--- src/rtl/mux_rr_arbiter.sv ---
// Round-robin arbiter feeding a one-entry registered N:1 output channel.
// The grant doubles as the accept strobe; a per-requester lock holds ownership for a burst.
module mux_rr_arbiter #(
  parameter int unsigned NREQ  = 4,
  parameter int unsigned WIDTH = 8,
  parameter int unsigned SELW  = 2
) (
  input  logic                  i_clock,
  input  logic                  i_reset,
  input  logic [NREQ-1:0]       i_req,
  input  logic [NREQ-1:0]       i_lock,
  input  logic [NREQ*WIDTH-1:0] i_in_data,
  output logic [NREQ-1:0]       o_grant,
  output logic [SELW-1:0]       o_sel,
  output logic [WIDTH-1:0]      o_out_data,
  output logic                  o_out_valid,
  input  logic                  i_out_ready,
  output logic                  o_locked
);

  typedef enum logic {StArb, StLocked} state_e;

  state_e            r_state, w_state_d;
  logic [SELW-1:0]   r_sel, w_sel_d;
  logic [SELW-1:0]   r_ptr, w_ptr_d;
  logic [WIDTH-1:0]  r_out_data, w_out_data_d;
  logic              r_out_valid, w_out_valid_d;

  logic              w_cap;
  logic              w_found;
  logic              w_acc;
  logic [SELW-1:0]   w_win;
  logic [WIDTH-1:0]  w_win_data;
  int unsigned       w_idx;

  assign w_cap = !r_out_valid || i_out_ready;

  // Winner: rotating search from ptr+1 in ARB, the current owner in LOCKED.
  always_comb begin
    w_found = 1'b0;
    w_win   = r_sel;
    w_idx   = 0;
    if (r_state == StLocked) begin
      w_found = i_req[r_sel];
    end else begin
      for (int unsigned k = 1; k <= NREQ; k++) begin
        w_idx = (int'(r_ptr) + k) % NREQ;
        if (!w_found && i_req[w_idx]) begin
          w_found = 1'b1;
          w_win   = SELW'(w_idx);
        end
      end
    end
  end

  always_comb begin
    w_win_data = '0;
    for (int unsigned i = 0; i < NREQ; i++) begin
      if (w_win == SELW'(i)) w_win_data = i_in_data[i*WIDTH +: WIDTH];
    end
  end

  assign w_acc   = w_cap && w_found && !i_reset;
  assign o_grant = w_acc ? (NREQ'(1) << w_win) : '0;

  always_comb begin
    w_state_d     = r_state;
    w_sel_d       = r_sel;
    w_ptr_d       = r_ptr;
    w_out_data_d  = r_out_data;
    w_out_valid_d = r_out_valid;

    if (w_acc) begin
      w_out_data_d  = w_win_data;
      w_out_valid_d = 1'b1;
      w_sel_d       = w_win;
      w_ptr_d       = w_win;
    end else if (r_out_valid && i_out_ready) begin
      w_out_valid_d = 1'b0;
    end

    unique case (r_state)
      StArb: begin
        if (w_acc && i_lock[w_win]) w_state_d = StLocked;
      end
      StLocked: begin
        // Owner withdrew its request: abandon the burst without a grant.
        if (w_cap && !i_req[r_sel]) w_state_d = StArb;
        else if (w_acc && !i_lock[r_sel]) w_state_d = StArb;
      end
      default: w_state_d = StArb;
    endcase
  end

  always_ff @(posedge i_clock or posedge i_reset) begin
    if (i_reset) begin
      r_state     <= StArb;
      r_sel       <= SELW'(NREQ - 1);
      r_ptr       <= SELW'(NREQ - 1);
      r_out_data  <= '0;
      r_out_valid <= 1'b0;
    end else begin
      r_state     <= w_state_d;
      r_sel       <= w_sel_d;
      r_ptr       <= w_ptr_d;
      r_out_data  <= w_out_data_d;
      r_out_valid <= w_out_valid_d;
    end
  end

  assign o_sel       = r_sel;
  assign o_out_data  = r_out_data;
  assign o_out_valid = r_out_valid;
  assign o_locked    = (r_state == StLocked);

endmodule

--- config.mk ---
export PLATFORM = ihp-sg13g2
export DESIGN_NAME = mux_rr_arbiter
export DESIGN_NICKNAME = d
export VERILOG_FILES = /design/src/rtl/mux_rr_arbiter.sv
export SDC_FILE = /design/constraint.sdc
export NUM_CORES = 1
export LEC_CHECK = 0
export BUFFER_PORTS_ARGS = -buffer_cell sg13g2_buf_2
export CAP_MARGIN = 25
export CORE_AREA = 20 20 83 86
export DETAILED_ROUTE_END_ITERATION = 6
export DIE_AREA = 0 0 103 106
export GPL_TIMING_DRIVEN = 0
export PLACE_DENSITY = 0.85
export SLEW_MARGIN = 20
export SYNTH_ARGS = -nofsm -noshare
export SYNTH_HDL_FRONTEND = slang
export SYNTH_SLANG_ARGS = --single-unit
--- constraint.sdc ---
create_clock -name i_clock -period 2.5 [get_ports i_clock]
set_clock_uncertainty 0.05 [all_clocks]
set_input_delay 0.625 -clock i_clock [delete_from_list [all_inputs] [get_ports i_clock]]
set_output_delay 0.625 -clock i_clock [all_outputs]
set_load 0.05 [all_outputs]
==> flow_metrics.py, run 1 <==
metrics = {
    "status": {
        "status": "finished clean",
    },
    "power_and_ir_drop": {
        "ir_drop_mv": 4.57,
        "total_power_w": 0.00157,
        "p_per_area_nw_per_um2": 597,
        "leakage_nw": 96.0,
    },
    "drt": {
        "dr.pass1.iters": 4,
        "drt_wl_total_mm": 5.02,
        "vias": 971,
        "drtAntennaViolNets": 0,
        "wire_per_inst_um": 30.4,
        "drc": 0,
        "drt_iter0_markers": 50,
        "via_per_inst": 5.88,
    },
    "floorplan": {
        "rows": 16,
        "initial_core_util_pct": 49.8,
        "dieArea_sq_um": 10900,
        "die_y_um": 106,
        "ios": 59,
        "die_w_um": 103,
        "n_tap_cell": 0,
        "coreArea_sq_um": 3770,
    },
    "global_route": {
        "grt_pass1_vias": 1028,
        "grt_usage_pct": 6.27,
        "grt_max_degree": 9,
        "antenna_found_initial": 0,
        "grt_overflow": 0,
        "grt_first_pass_wirelength_mm": 7.40,
    },
    "worst_setup_path": {
        "critPathCaptureType": "primary output",
        "critPathMaxStageDelay_ns": 0.17,
        "rr_startpoint": "r_ptr[0]",
        "critPathKind": "in2out",
        "start_kind": "input pin",
        "crit_fanout": 8,
        "path_cells": "buf_8 -> buf_4 -> nand2b_1 -> o21ai_1 -> a221oi_1 -> buf_2 -> buf_8 -> buf_4 -> inv_1 -> nor3_2 -> buf_8",
        "cp_common_cell": "buf_8",
        "crit_path_end": "o_grant[2]",
        "cp.arrival_ns": 1.78,
        "ff2ff_path_depth": 10,
        "startpoint": "i_req[2]",
        "r2r-end": "o_out_data[1]",
        "cp.required_ns": 1.82,
        "cpMaxStageDelayCell": "a221oi_1",
        "reg2reg_slack_ns": 0.71,
    },
    "yosys": {
        "yosys-top-cells-area": "dfrbpq_1 (31%), mux4_1 (22%), mux2_1 (11%), buf_8 (6.3%), nor4_2 (3.5%)",
        "netlist_area_sq_um": 1880,
        "yosysTopAreaCellShare_pct": 31.3,
        "synth_ff_type": "dfrbpq_1",
        "syn_nets": 136,
        "yosysSeqAreaShare_pct": 31.3,
        "ys_types": 24,
        "netlist_instances": 93,
        "yosysWarnings": 1,
        "yosysMostFrequentCell": "dfrbpq_1",
        "syn_area_per_cell_sq_um": 20.2,
        "synth_top_cell_by_area": "dfrbpq_1",
        "synth_top_cells_by_count": "dfrbpq_1 (12), mux2_1 (11), mux4_1 (11), inv_1 (10), o21ai_1 (7)",
        "ys_seq_elements": 12,
    },
    "placed_design": {
        "port_buffers": 57,
        "dp_slack_ns": -0.226,
        "placed_area_sq_um": 2450,
        "gp_congestion": 0.596,
        "dpl.hpwl_mm": 4.27,
    },
    "hold_path": {
        "hp-class": "reg2reg",
    },
    "timing": {
        "fin_crit_sh_pct": 98.1,
        "hold_viol_final": 0,
        "tightest_slew_ns": 0.311,
        "finalSetupViolations": 0,
        "setup_slack_ns": 0.0473,
        "slew_viol_final": 0,
        "fmax_ghz": 0.408,
        "min_period_ns": 2.45,
        "drv_fanout": 0,
        "relSlewSlack_pct": 87.6,
    },
    "clock_tree": {
        "cts.path.max_buffers": 2,
        "clkLatencyLatePin_ns": 0.17,
        "cts_tree": "built",
        "clockRootBuffer": "buf_2",
        "postCtsHoldBufs": 0,
        "clkSinkCount": 12,
        "cts_buffers": 3,
        "htreeDepth": 1,
        "clk_pin_slew_ns": 0.06,
    },
    "final_layout": {
        "insertedDiodeCount": 0,
        "n_fill_cell": 169,
        "final_cell_area_sq_um": 2630,
        "fin_nets": 210,
        "fin_util_pct": 69.7,
        "drive_gt1_share_pct": 50.3,
        "area_growth_syn_to_layout_pct": 40.0,
    },
    "job": {
        "maxCapViolations": 0,
    },
}
-- registers in the layout, indices dropped and copies added, names as in the netlist --
register / flops
o_locked: 1
o_out_data: 8
o_out_valid: 1
r_ptr: 2
-- routing by layer --
metal	global-route usage (%)	wire, um
Metal5	0	0
Metal4	0.0920	105
Metal3	8.26	1850
Metal2	18.3	3070
-- layout make-up --
class                      count  area, sq um  area share (%)
buffer                         9          201            7.66
clock buffer                   3         27.2            1.03
inverter                      11         61.7            2.34
multi-input combinational     61         1060            40.2
sequential                    12          588            22.3
timing repair buffer          69          695            26.4
-- cell usage in the layout (no fill, tap or decap) --
cell type / count
buf_2: 58
dfrbpq_1: 12
mux4_1: 11
mux2_1: 11
inv_1: 10
buf_8: 10
buf_1: 8
o21ai_1: 7
nand2b_1: 6
nor3_2: 5
a21oi_1: 4
buf_4: 4
nor4_2: 3
or2_1: 2
nand2_1: 2
nor2_1: 2
a21o_1: 2
and2_1: 2
nand4_1: 1
inv_2: 1
a22oi_1: 1
nand2_2: 1
a221oi_1: 1
buf_16: 1
-- worst min path at each step --
| stage | from | end | slack [ns] | cells after the start |
|---|---|---|---|---|
| detailed placement | o_out_data[0] | o_out_data[0] | 0.26 | 1 |
| finish | o_out_data[0] | o_out_data[0] | 0.28 | 1 |
| CTS | o_out_data[0] | o_out_data[0] | 0.28 | 1 |
| global route | o_out_data[2] | o_out_data[2] | 0.29 | 1 |
| global placement | o_out_valid | o_out_valid | 0.25 | 2 |
| floorplan | r_ptr[0] | r_ptr[0] | 0.34 | 2 |
-- metrics by stage --
stage                     cells  hold WS, ns  TNS [ns]
final                       165        0.276         0
after global routing        165        0.293   -0.0251
after CTS                   163        0.279         0
after detailed placement    158        0.262    -0.831
after global placement      150        0.255         0
after floorplan              93        0.340         0
-- timing repair --
item                                    in CTS  in global routing
endpoints found under the setup margin       4                  4
setup buffers                                2                  2
pin swaps                                    2                  4
resized for setup                            8                 12
cloned                                       0                  0
-- cells by family (layout without fill, tap and decap cells) --
kind of cell    after synthesis  count (layout)  synth area share (%)
mux                          22              22                  32.9
compound gates               15              15                  8.01
flops                        12              12                  31.3
simple gates                 24              24                  13.8
buf+inv                      20              92                  14.0
-- worst max-delay path: cells and delay by family --
family	cells	cell delay, ns
and+or+nand+nor	2	0.24
buffers and inverters	7	0.67
AOI/OAI and AO/OA	2	0.25
-- where the power goes --
group	internal, W	switching (W)
Combinational	0.000576	0.000507
Sequential	0.000388	0.0000396
Clock	0.0000240	0.0000371
Total	0.000988	0.000584
Power figures use the tool's default switching activity.
==> run 2, diff against run 1 <==
BUFFER_PORTS_ARGS = -buffer_cell sg13g2_buf_4   (was -buffer_cell sg13g2_buf_2)
PLACE_DENSITY = 0.92   (was 0.85)
==> run 2 against run 1 <==
Via count is 0.72% higher. Sequential cell count stayed put. Non-clock buffer count is 2 lower. Core utilization is 6.3 points higher. Worst hold slack better by 0.0025 ns. Critical path depth is 2 lower. Die area stayed put. Critical path type unchanged.
==> flow_metrics.py, run 2 (synthesis gave the netlist of run 1 again) <==
metrics = {
    "status": {
        "status": "finished clean",
    },
    "timing": {
        "drv_fanout": 0,
        "relSlewSlack_pct": 91.9,
        "slew_viol_final": 0,
        "fmax_ghz": 0.415,
        "hold_viol_final": 0,
        "finalSetupViolations": 0,
        "rsz0062_at_grt": "no",
        "min_period_ns": 2.41,
        "fin_crit_sh_pct": 96.4,
        "tightest_slew_ns": 0.204,
    },
    "clock_tree": {
        "htreeDepth": 1,
        "cts_buffers": 3,
        "cts_tree": "built",
        "clkLatencyLatePin_ns": 0.16,
        "clk_pin_slew_ns": 0.06,
        "clockRootBuffer": "buf_2",
        "clkSinkCount": 12,
        "cts.path.max_buffers": 2,
    },
    "final_layout": {
        "multiInputGateArea_sq_um": 1050,
        "layout_commonest_cell": "buf_4",
        "insertedDiodeCount": 0,
        "area_growth_syn_to_layout_pct": 52.7,
        "layout.area.seq_sq_um": 588,
        "fin_nets": 208,
        "fin_util_pct": 76.1,
        "drive_gt1_share_pct": 51.5,
        "n_fill_cell": 163,
        "final_cell_mix": "buf_4 (62), dfrbpq_1 (12), mux4_1 (11), mux2_1 (11), inv_1 (9)",
        "largest_reg_flops": 8,
    },
    "worst_setup_path": {
        "path_cells": "buf_4 -> or2_1 -> nand4_1 -> a22oi_1 -> buf_4 -> buf_8 -> buf_2 -> nor3_2 -> buf_8",
        "rr_startpoint": "r_ptr[0]",
        "startpoint": "i_req[1]",
        "cp.arrival_ns": 1.74,
        "critPathMaxStageDelay_ns": 0.21,
        "cpMaxStageDelayCell": "nand4_1",
        "critPathKind": "in2out",
        "cp_num_buf_inv": 5,
        "critPathCaptureType": "primary output",
        "cp.required_ns": 1.82,
        "r2r-end": "o_out_data[1]",
        "start_kind": "input pin",
        "reg2reg_slack_ns": 0.68,
        "crit_fanout": 8,
        "path_depth": 9,
        "ff2ff_path_depth": 10,
        "cp_top_family": "buffers and inverters",
        "crit_path_end": "o_grant[2]",
    },
    "power_and_ir_drop": {
        "switching_share_pct": 36.1,
        "p_switching_w": 0.000578,
        "pwr-share-comb_pct": 69.4,
        "ir_drop_mv": 4.23,
        "leakage_nw": 85.7,
        "total_power_w": 0.00160,
        "p_int_w": 0.00102,
        "clkPwrFrac_pct": 3.8,
        "power_frac_seq_pct": 26.8,
        "p_per_area_nw_per_um2": 557,
    },
    "floorplan": {
        "rows": 16,
        "ios": 59,
        "coreArea_sq_um": 3770,
        "initial_core_util_pct": 49.8,
        "n_tap_cell": 0,
        "die_y_um": 106,
        "dieArea_sq_um": 10900,
        "die_w_um": 103,
    },
    "drt": {
        "drtAntennaViolNets": 0,
        "drc": 0,
        "dr.pass1.iters": 4,
        "wl_metal2_mm": 3.32,
        "drt_iter0_markers": 46,
        "drt_wl_total_mm": 5.18,
        "routed-wl-metal3_mm": 1.80,
        "wire_per_inst_um": 31.8,
        "wl_metal4_um": 60,
        "vias": 978,
        "via_per_inst": 6.00,
    },
    "global_route": {
        "grt_overflow": 0,
        "antenna_found_initial": 0,
        "grt_usage_pct": 6.44,
        "grt_max_degree": 9,
        "grt_pass1_vias": 989,
        "grt_first_pass_wirelength_mm": 7.32,
    },
    "placed_design": {
        "gp_congestion": 0.596,
        "port_buffers": 57,
        "dpl.hpwl_mm": 4.44,
    },
    "job": {
        "maxCapViolations": 0,
    },
    "hold_path": {
        "hp-class": "reg2reg",
    },
}
-- run 2: cell types whose count changed in the layout (fill, tap and decap cells not counted), sizes merged --
cell,before,now
buf,81,79
-- run 2: final cells by class --
cell class | instances | area share, %
clock buffers | 3 | 0.948
plain buffers | 9 | 7.02
flip-flops and latches | 12 | 20.5
multi-input cells | 61 | 36.6
inverters | 11 | 2.21
repair buffers | 67 | 32.7
-- run 2: how the worst min path moves through the flow --
stage | start | endpoint | depth (start not counted)
2_1_floorplan | r_ptr[0] | r_ptr[0] | 2
3_5_place_dp | o_out_data[2] | o_out_data[2] | 1
3_3_place_gp | o_out_valid | o_out_valid | 2
6_report | o_out_data[2] | o_out_data[2] | 1
4_1_cts | o_out_data[3] | o_out_data[3] | 1
5_1_grt | o_out_data[2] | o_out_data[2] | 1
-- run 2: per-layer routing --
metal	part of all wire [%]	vias up	track usage [%]
Metal1	-	502	-
Metal3	35	16	7.97
Metal2	64	460	19.6
Metal5	0	-	0
Metal4	1.2	0	0
-- run 2: power by group through the flow --
stage                     sequential (W)  clock [W]  combinational [W]
after floorplan                 0.000546          0           0.000668
after global placement          0.000433          0            0.00102
after detailed placement        0.000433          0            0.00107
after CTS                       0.000430  0.0000620            0.00109
after global routing            0.000439  0.0000686            0.00116
final                           0.000429  0.0000604            0.00111
-- run 2: per-stage QoR --
stage          setup TNS [ns]  std cells  worst slack [ns]  hold slack, ns  area (sq um)
2_1_floorplan               0         93            0.0564           0.340          1880
3_5_place_dp           -0.738        158            -0.217           0.263          2770
4_1_cts                     0        162           0.00734           0.281          2820
5_1_grt                     0        163            0.0237           0.292          2870
3_3_place_gp                0        150             0.192           0.258          2710
6_report                    0        163            0.0900           0.278          2870
-- run 2: repair_timing --
item                       in CTS  in global routing
pin swaps                       1                  4
hold buffers                    0                  0
setup buffers                   2                  1
cloned                          0                  0
setup endpoints to repair       4                  4
gates resized for setup         7                  7
-- run 2: worst reg2reg max path, delay by kind of cell, from the launching register on --
kind,cells,stage delay [ns]
and+or+nand+nor,2,0.32
buffers and inverters,5,0.63
muxes,2,0.39
AOI/OAI and AO/OA,1,0.14
DFF,1,0.20
